## config.mk

```make
export PLATFORM = asap7
export DESIGN_NAME = rr_arbiter8
export DESIGN_NICKNAME = d
export VERILOG_FILES = /design/src/rtl/rr_arbiter8.sv
export SDC_FILE = /design/constraint.sdc
export NUM_CORES = 1
export LEC_CHECK = 0
export BUFFER_PORTS_ARGS = -buffer_cell BUFx2_ASAP7_75t_R
export CAP_MARGIN = 15
export CORE_UTILIZATION = 60
export CORNER = BC
export DETAILED_ROUTE_END_ITERATION = 16
export PLACE_DENSITY = 0.82
export SLEW_MARGIN = 40
export SYNTH_ARGS = -nofsm -noshare
export SYNTH_HDL_FRONTEND = slang
export SYNTH_SLANG_ARGS = --single-unit
export TNS_END_PERCENT = 5
```

## constraint.sdc

```tcl
# times in ps, capacitances in fF
create_clock -name clk -period 340 [get_ports clk]
set_input_delay 68 -clock clk [delete_from_list [all_inputs] [get_ports clk]]
set_output_delay 68 -clock clk [all_outputs]
set_load 0.5 [all_outputs]
```

## src/rtl/rr_arbiter8.sv

```systemverilog
// Round-robin arbiter for one shared 8-way resource: registered grant index/enable
// for a 3-to-8 gated decoder, matching one-hot grant, hold timeout and owner gap.
//
// state    | meaning
// ---------+-------------------------------------------------------------
// ST_IDLE  | no owner; picks next requester after `last` when req != 0
// ST_GRANT | gnt_idx owns the resource until done, request drop or timeout
module rr_arbiter8 #(
   parameter int HOLD_MAX = 16
) (
   input  logic       clk,
   input  logic       rst_n,
   input  logic [7:0] req,
   input  logic       done,
   output logic [2:0] gnt_idx,
   output logic       gnt_en,
   output logic [7:0] gnt,
   output logic       expired
);

   localparam logic [0:0] ST_IDLE  = 1'b0;
   localparam logic [0:0] ST_GRANT = 1'b1;

   // Last counter value an owner may reach; unused when the timeout is off.
   localparam logic [7:0] HOLD_LAST = 8'(HOLD_MAX - 1);
   localparam logic       HOLD_ON   = (HOLD_MAX != 0);

   logic [0:0] state;
   logic [7:0] hold_cnt;
   logic [2:0] last;
   logic [2:0] winner;
   logic [2:0] cand;
   logic       found;
   logic       rel_drop;
   logic       rel_to;
   logic       rel_any;

   // Scan starts just past the previous owner so it gets the lowest priority.
   always_comb begin
      winner = last;
      cand   = '0;
      found  = 1'b0;
      for (int i = 1; i <= 8; i++) begin
         cand = last + 3'(i);
         if (!found && req[cand]) begin
            winner = cand;
            found  = 1'b1;
         end
      end
   end

   assign rel_drop = ~req[gnt_idx];
   assign rel_to   = HOLD_ON && (hold_cnt == HOLD_LAST);
   assign rel_any  = done | rel_drop | rel_to;

   always_ff @(posedge clk or negedge rst_n) begin
      if (!rst_n) begin
         state    <= ST_IDLE;
         hold_cnt <= 8'd0;
         last     <= 3'd7;
         gnt_idx  <= 3'd0;
         gnt_en   <= 1'b0;
         gnt      <= 8'd0;
         expired  <= 1'b0;
      end else begin
         expired <= 1'b0;
         case (state)
            ST_IDLE: begin
               if (|req) begin
                  gnt_idx  <= winner;
                  gnt_en   <= 1'b1;
                  gnt      <= 8'b1 << winner;
                  hold_cnt <= 8'd0;
                  state    <= ST_GRANT;
               end
            end
            ST_GRANT: begin
               if (rel_any) begin
                  gnt_en  <= 1'b0;
                  gnt     <= 8'd0;
                  last    <= gnt_idx;
                  state   <= ST_IDLE;
                  // An explicit release or request drop wins over the timeout flag.
                  expired <= rel_to & ~done & ~rel_drop;
               end else if (hold_cnt != 8'hFF) begin
                  hold_cnt <= hold_cnt + 8'd1;
               end
            end
            default: state <= ST_IDLE;
         endcase
      end
   end

endmodule

```

=== Word level (Yosys, flattened, before mapping) ===
Index checks and enable logic that the tools add are counted.

* Equal/unequal tests: 6
* Bitwise operators: 7
* Shifts and indexed selects: 1
* Multiplexer cells: 48
* $lt $le $gt $ge: 9
* $add $sub $neg: 8
* $mul: 0
* Reduce and logical (&&, ||, !) cells: 19
* Div/mod/pow operators: 0

{| class="wikitable"
|+ Operator list
! kind !! number
|-
| 8-bit two-way mux || 5
|-
| 3-bit by 4-bit < comparator with 1-bit output, second input constant || 9
|-
| 8-bit one-hot mux with 2 select lines || 2
|-
| 1-bit binary-select mux with 3-bit select || 9
|-
| 3-bit two-way mux || 8
|-
| 1-bit two-way mux || 22
|-
| 3-bit adder, second input constant || 4
|-
| 8-bit by 1-bit adder with 8-bit output, second input constant || 1
|-
| 8-bit by 4-bit == test with 1-bit output, second input constant || 1
|-
| 8-bit != test, second input constant || 1
|-
| 8-bit OR reduction || 1
|-
| 1-bit by 3-bit left shift with 8-bit output, first input constant || 1
|-
| 1-bit logical AND || 7
|-
| 1-bit zero test || 7
|-
| 3-bit by 2-bit adder with 3-bit output, second input constant || 2
|-
| 2-bit AND reduction || 3
|-
| 2-bit by 1-bit != test with 1-bit output, second input constant || 2
|-
| 2-bit != test, second input constant || 2
|-
| 1-bit one-hot mux with 2 select lines || 2
|-
| 3-bit by 1-bit adder with 3-bit output, second input constant || 1
|-
| 1-bit NOT || 3
|-
| 3-bit AND reduction || 1
|-
| 1-bit AND || 2
|-
| 1-bit bitwise OR || 2
|}

* RAM bits: 0
* Logic and storage cells: 105
* Latch bits: 0
* Memories kept: 0
* Register bits after elaboration: 25
* ROM bits: 0
* Bits of input ports: 11

=== Longest topological paths before layout ===
* Depth after elaboration: 28
* Mapped depth: 11

=== Worst setup path after synthesis ===
OpenSTA, ideal clock, no wires.

* Kind: input to register
* Start point: in req[1]
* End point: reg gnt[2]
* Arrival time: 277.8 ps
* Buffers on the path: 1
* Cell stages on the path: 10
* Setup slack: 47.3 ps
* Data required time: 325.1 ps
* Cell sequence: BUFx2 > NAND2x1 > OA211x2 > OR3x1 > AND4x2 > AND2x2 > AO33x2 > OAI22x1 > XNOR2x1 > AO32x2

* Word-level cells in the longest chain between the ends: 27
* Elaborated cells on any way between the ends: 57
* Those cells by class: 2 x eq/ne; 1 x shift; 35 x mux; 3 x bitwise; 16 x reduce/logical

{| class="wikitable"
|+ Ends and longest elaborated chain
! item !! RTL line !! text
|-
| from (decl) || 13 || <nowiki>input logic [7:0] req,</nowiki>
|-
| 1-bit binary-select mux with 3-bit select || 45 || <nowiki>if (!found && req[cand]) begin</nowiki>
|-
| 1-bit two-way mux (implied by the code) || 45 ||
|-
| 1-bit two-way mux || 45 ||
|-
| 1-bit zero test || 45 ||
|-
| 1-bit logical AND || 45 ||
|-
| 1-bit two-way mux || 45 ||
|-
| 1-bit zero test || 45 ||
|-
| 1-bit logical AND || 45 ||
|-
| [... 11 more ...] || -- ||
|-
| 1-bit logical AND || 45 ||
|-
| 1-bit two-way mux || 45 ||
|-
| 1-bit zero test || 45 ||
|-
| 1-bit logical AND || 45 ||
|-
| 3-bit two-way mux || 45 ||
|-
| 1-bit by 3-bit left shift with 8-bit output || 72 || <nowiki>gnt <= 8'b1 << winner;</nowiki>
|-
| 8-bit two-way mux || 69 || <nowiki>if (|req) begin</nowiki>
|-
| 8-bit one-hot mux with 2 select lines || 67 || <nowiki>case (state)</nowiki>
|-
| to (signal assigned) || 72 ||
|-
| to (decl) || 17 || <nowiki>output logic [7:0] gnt,</nowiki>
|}

Parallel ways exist; a longest one is shown, timed or not. The select of a mux whose other input is x is not followed.
A chain may end at the register's enable or synchronous reset.

=== Final worst setup path ===
* Start point: reg last[0]
* End point: reg gnt[3]

* Word-level cells in the longest chain between the ends: 28
* Elaborated cells on any way between the ends: 55
* Those cells by class: 7 x add/sub; 1 x shift; 33 x mux; 14 x reduce/logical

{| class="wikitable"
|+ Ends and longest elaborated chain
! item !! RTL line !! text
|-
| from (decl) || 30 || <nowiki>logic [2:0] last;</nowiki>
|-
| from (signal assigned) || 81 || <nowiki>last <= gnt_idx;</nowiki>
|-
| 3-bit by 1-bit adder with 3-bit output || 44 || <nowiki>cand = last + 3'(i);</nowiki>
|-
| 1-bit binary-select mux with 3-bit select || 45 ||
|-
| 1-bit two-way mux (implied by the code) || 45 ||
|-
| 1-bit two-way mux || 45 ||
|-
| 1-bit zero test || 45 ||
|-
| 1-bit logical AND || 45 ||
|-
| 1-bit two-way mux || 45 ||
|-
| 1-bit zero test || 45 ||
|-
| [... 12 more ...] || -- ||
|-
| 1-bit logical AND || 45 ||
|-
| 1-bit two-way mux || 45 ||
|-
| 1-bit zero test || 45 ||
|-
| 1-bit logical AND || 45 ||
|-
| 3-bit two-way mux (*) || 45 ||
|-
| 1-bit by 3-bit left shift with 8-bit output (*) || 72 ||
|-
| 8-bit two-way mux (*) || 69 ||
|-
| 8-bit one-hot mux with 2 select lines (*) || 67 ||
|}

Mark *: on every way between the ends. The rest lies on a longest branch, timed or not. The select of a mux whose other input is x is not followed.

==> impl_metrics.yaml <==
global_routing:
  grt_overflow: 0
  grt_pass1_vias: 2208
  grt_first_pass_wirelength_um: 966
  grt_max_degree: 26
  grt.total_usage_pct: 8.51
finish:
  nets: 300
  area_growth_pct: 12.3
  antenna_cells: 0
  final_cell_mix: "INVx1 (35), BUFx2 (26), DFFASRHQNx1 (25), TIEHIx1 (25), NAND2x1 (23)"
  mostFrequentLayoutCell: "INVx1"
  layout-drive-gt1-share_pct: 30.6
setup_path:
  cp_slowest_stage_delay_ps: 44
  worstPathCellList: "BUFx3 -> INVx4 -> OA211x2 -> OR3x2 -> AND4x2 -> AND2x2 -> AO33x2 -> OAI22x1 -> XNOR2x1 -> AO32x2"
  r2r_start: "last[0]"
  startpoint_type: "flop"
  critPathBufInv: 2
  cp_top_family: "compound AO/OA/AOI/OAI gates"
  crit_path_end_kind: "flop"
  critPathLaunch: "last[0]"
  path_class: "flop to flop"
  crit_fanout: 20
  slowest_stage: "DFFASRHQNx1"
  arrival_ps: 335
  critPathRequiredTime_ps: 368
synth:
  synthSimpleGateAreaFrac_pct: 28.6
  seq_area_frac_synth_pct: 30.3
  ys_ff_latch: 25
  syn-instance-count: 245
  synth_xor_area_share_pct: 4.86
  synth_comb_area_leader: "simple AND/OR/NAND/NOR gates"
  yosysWarnings: 1
  synth_compound_area_share_pct: 27.2
  ys_types: 40
  synthAdderAreaFrac_pct: 0
  avgSynthCellArea_um2: 0.127
  syn_area_um2: 31.2
placement:
  dp_hpwl_um: 459
  port_buffers: 23
  place_congestion: 0.581
timing:
  final-hold-violation-count: 0
  fin_skew_ps: 4.21
  slew_viol_final: 0
  min_period_ps: 307
  finalSetupViolCount: 0
  timing.setup.tns_ps: 0
  fmax_mhz: 3250
  relSlewSlack_pct: 73.3
  tightest_slew_ps: 85.3
  timing.final.crit_share_pct: 90.4
  rsz0062_at_grt: "no"
cts:
  postCtsSetupBuffers: 0
  clk_path_buf_depth: 2
  cts_sinks: 25
  post_cts_resized: 0
  cts_root_buf: "BUFx2"
  insertion_delay_ps: 38
  clkTransAtPathRegs_ps: 33
  cts_buffers: 3
  hold_buffers: 0
  cts_max_level: 1
  cts_tree: "built"
floorplan:
  die_w_um: 9.21
  rows: 26
  dieArea_um2: 84.9
  ios: 24
  fp.dieH_um: 9.21
  initial_utilization_pct: 61.9
  core-area_um2: 50.4
drt:
  postRouteAntennaNets: 0
  num_vias: 2458
  wirelength_um: 587
  drcViolationCount: 0
  first_pass_iters: 3
  via_per_inst: 7.23
  wire_per_inst_um: 1.73
  drt_iter0_markers: 72
run:
  maxCapViolCount: 0
hold_path:
  hp-class: "input port to async pin"
run_status:
  status: "completed"
-- Yosys cell counts --
master	count	area, um^2
AND2x2	9	0.787
AND2x4	1	0.146
AND3x1	4	0.350
AND4x1	3	0.306
AND4x2	3	0.350
AND5x1	1	0.117
AO211x2	2	0.467
AO21x1	15	1.31
AO221x1	1	0.146
AO22x1	3	0.394
AO32x1	4	0.467
AO32x2	4	0.525
AO33x2	1	0.146
AOI211x1	5	0.875
AOI21x1	3	0.350
BUFx2	8	0.583
BUFx6f	3	0.437
DFFASRHQNx1	25	9.48
INVx1	35	1.53
INVx2	1	0.0583
INVx4	2	0.175
NAND2x1	23	2.01
NAND3x1	2	0.321
NOR2x1	7	0.612
NOR3x1	6	0.962
OA211x2	16	1.87
OA21x2	8	0.816
OA22x2	1	0.146
OA31x2	1	0.219
OAI21x1	4	0.467
OAI22x1	2	0.292
OR2x2	2	0.175
OR3x1	20	1.75
OR3x2	3	0.306
OR4x1	6	0.612
OR5x1	1	0.117
TIEHIx1	1	0.0437
XNOR2x1	5	0.875
XNOR2x2	3	0.481
XOR2x2	1	0.160
-- cells by family (layout without fill, tap and decap cells) --
| group | after synthesis | after routing |
|---|---|---|
| xor gates and xnor gates | 9 | 9 |
| buffers and inverters | 49 | 68 |
| other | 1 | 25 |
| DFF | 25 | 25 |
| and+or+nand+nor | 91 | 91 |
| AOI/OAI and AO/OA | 70 | 70 |
-- path summary, 6_finish.rpt --
kind / to / slack (ps) / cells after the start
min reg2reg: gnt_en / 40 / 1
max: gnt[3] / 33 / 10
max reg2reg: gnt[3] / 33 / 10
min: hold_cnt[4] / 36 / 1
min in group clk: gnt_en / 40 / 1
max in group asynchronous: last[0] / 260 / 1
-- per-stage QoR --
step | setup WS, ps | hold slack, ps | util, % | area, um^2 | instances
2_1_floorplan | 47.3 | 38.3 | - | 32.3 | 269
3_3_place_gp | 37.6 | 40.0 | 69.0 | 34.8 | 336
3_5_place_dp | 36.3 | 40.0 | 69.0 | 34.8 | 336
4_1_cts | 35.3 | 37.7 | 69.6 | 35.1 | 340
5_1_grt | 25.2 | 33.4 | 69.6 | 35.1 | 340
6_report | 32.6 | 36.3 | 69.6 | 35.1 | 340
-- final cells by class --
| type | count | area (um^2) |
|---|---|---|
| Fill cell | 284 | 15.3 |
| Timing Repair Buffer | 26 | 2.00 |
| Multi-Input combinational cell | 170 | 18.9 |
| Inverter | 38 | 1.76 |
| Tap cell | 52 | 1.52 |
| Clock inverter | 1 | 0.0875 |
| Sequential cell | 25 | 9.48 |
| Clock buffer | 3 | 0.219 |
| Tie cell | 25 | 1.09 |
-- metal layers --
layer | GRT usage [%] | up-vias | wire (um)
M4 | 1.62 | 27 | 54
M2 | 18.2 | 1339 | 200
M1 | - | 924 | -
M3 | 18.5 | 168 | 313
M5 | 2.68 | 0 | 18
M6 | 0 | 0 | 0
M7 | 0 | - | 0
-- flip-flops by register name, summed over array words and instances, names as in the netlist --
signal    cells
gnt_idx       3
last          3
hold_cnt      8
expired       1
gnt_en        1
gnt           8
state         1
Power is left out: the tool's default activity adds up to more than one toggle a clock period on the data nets, which glitch-free logic cannot reach.
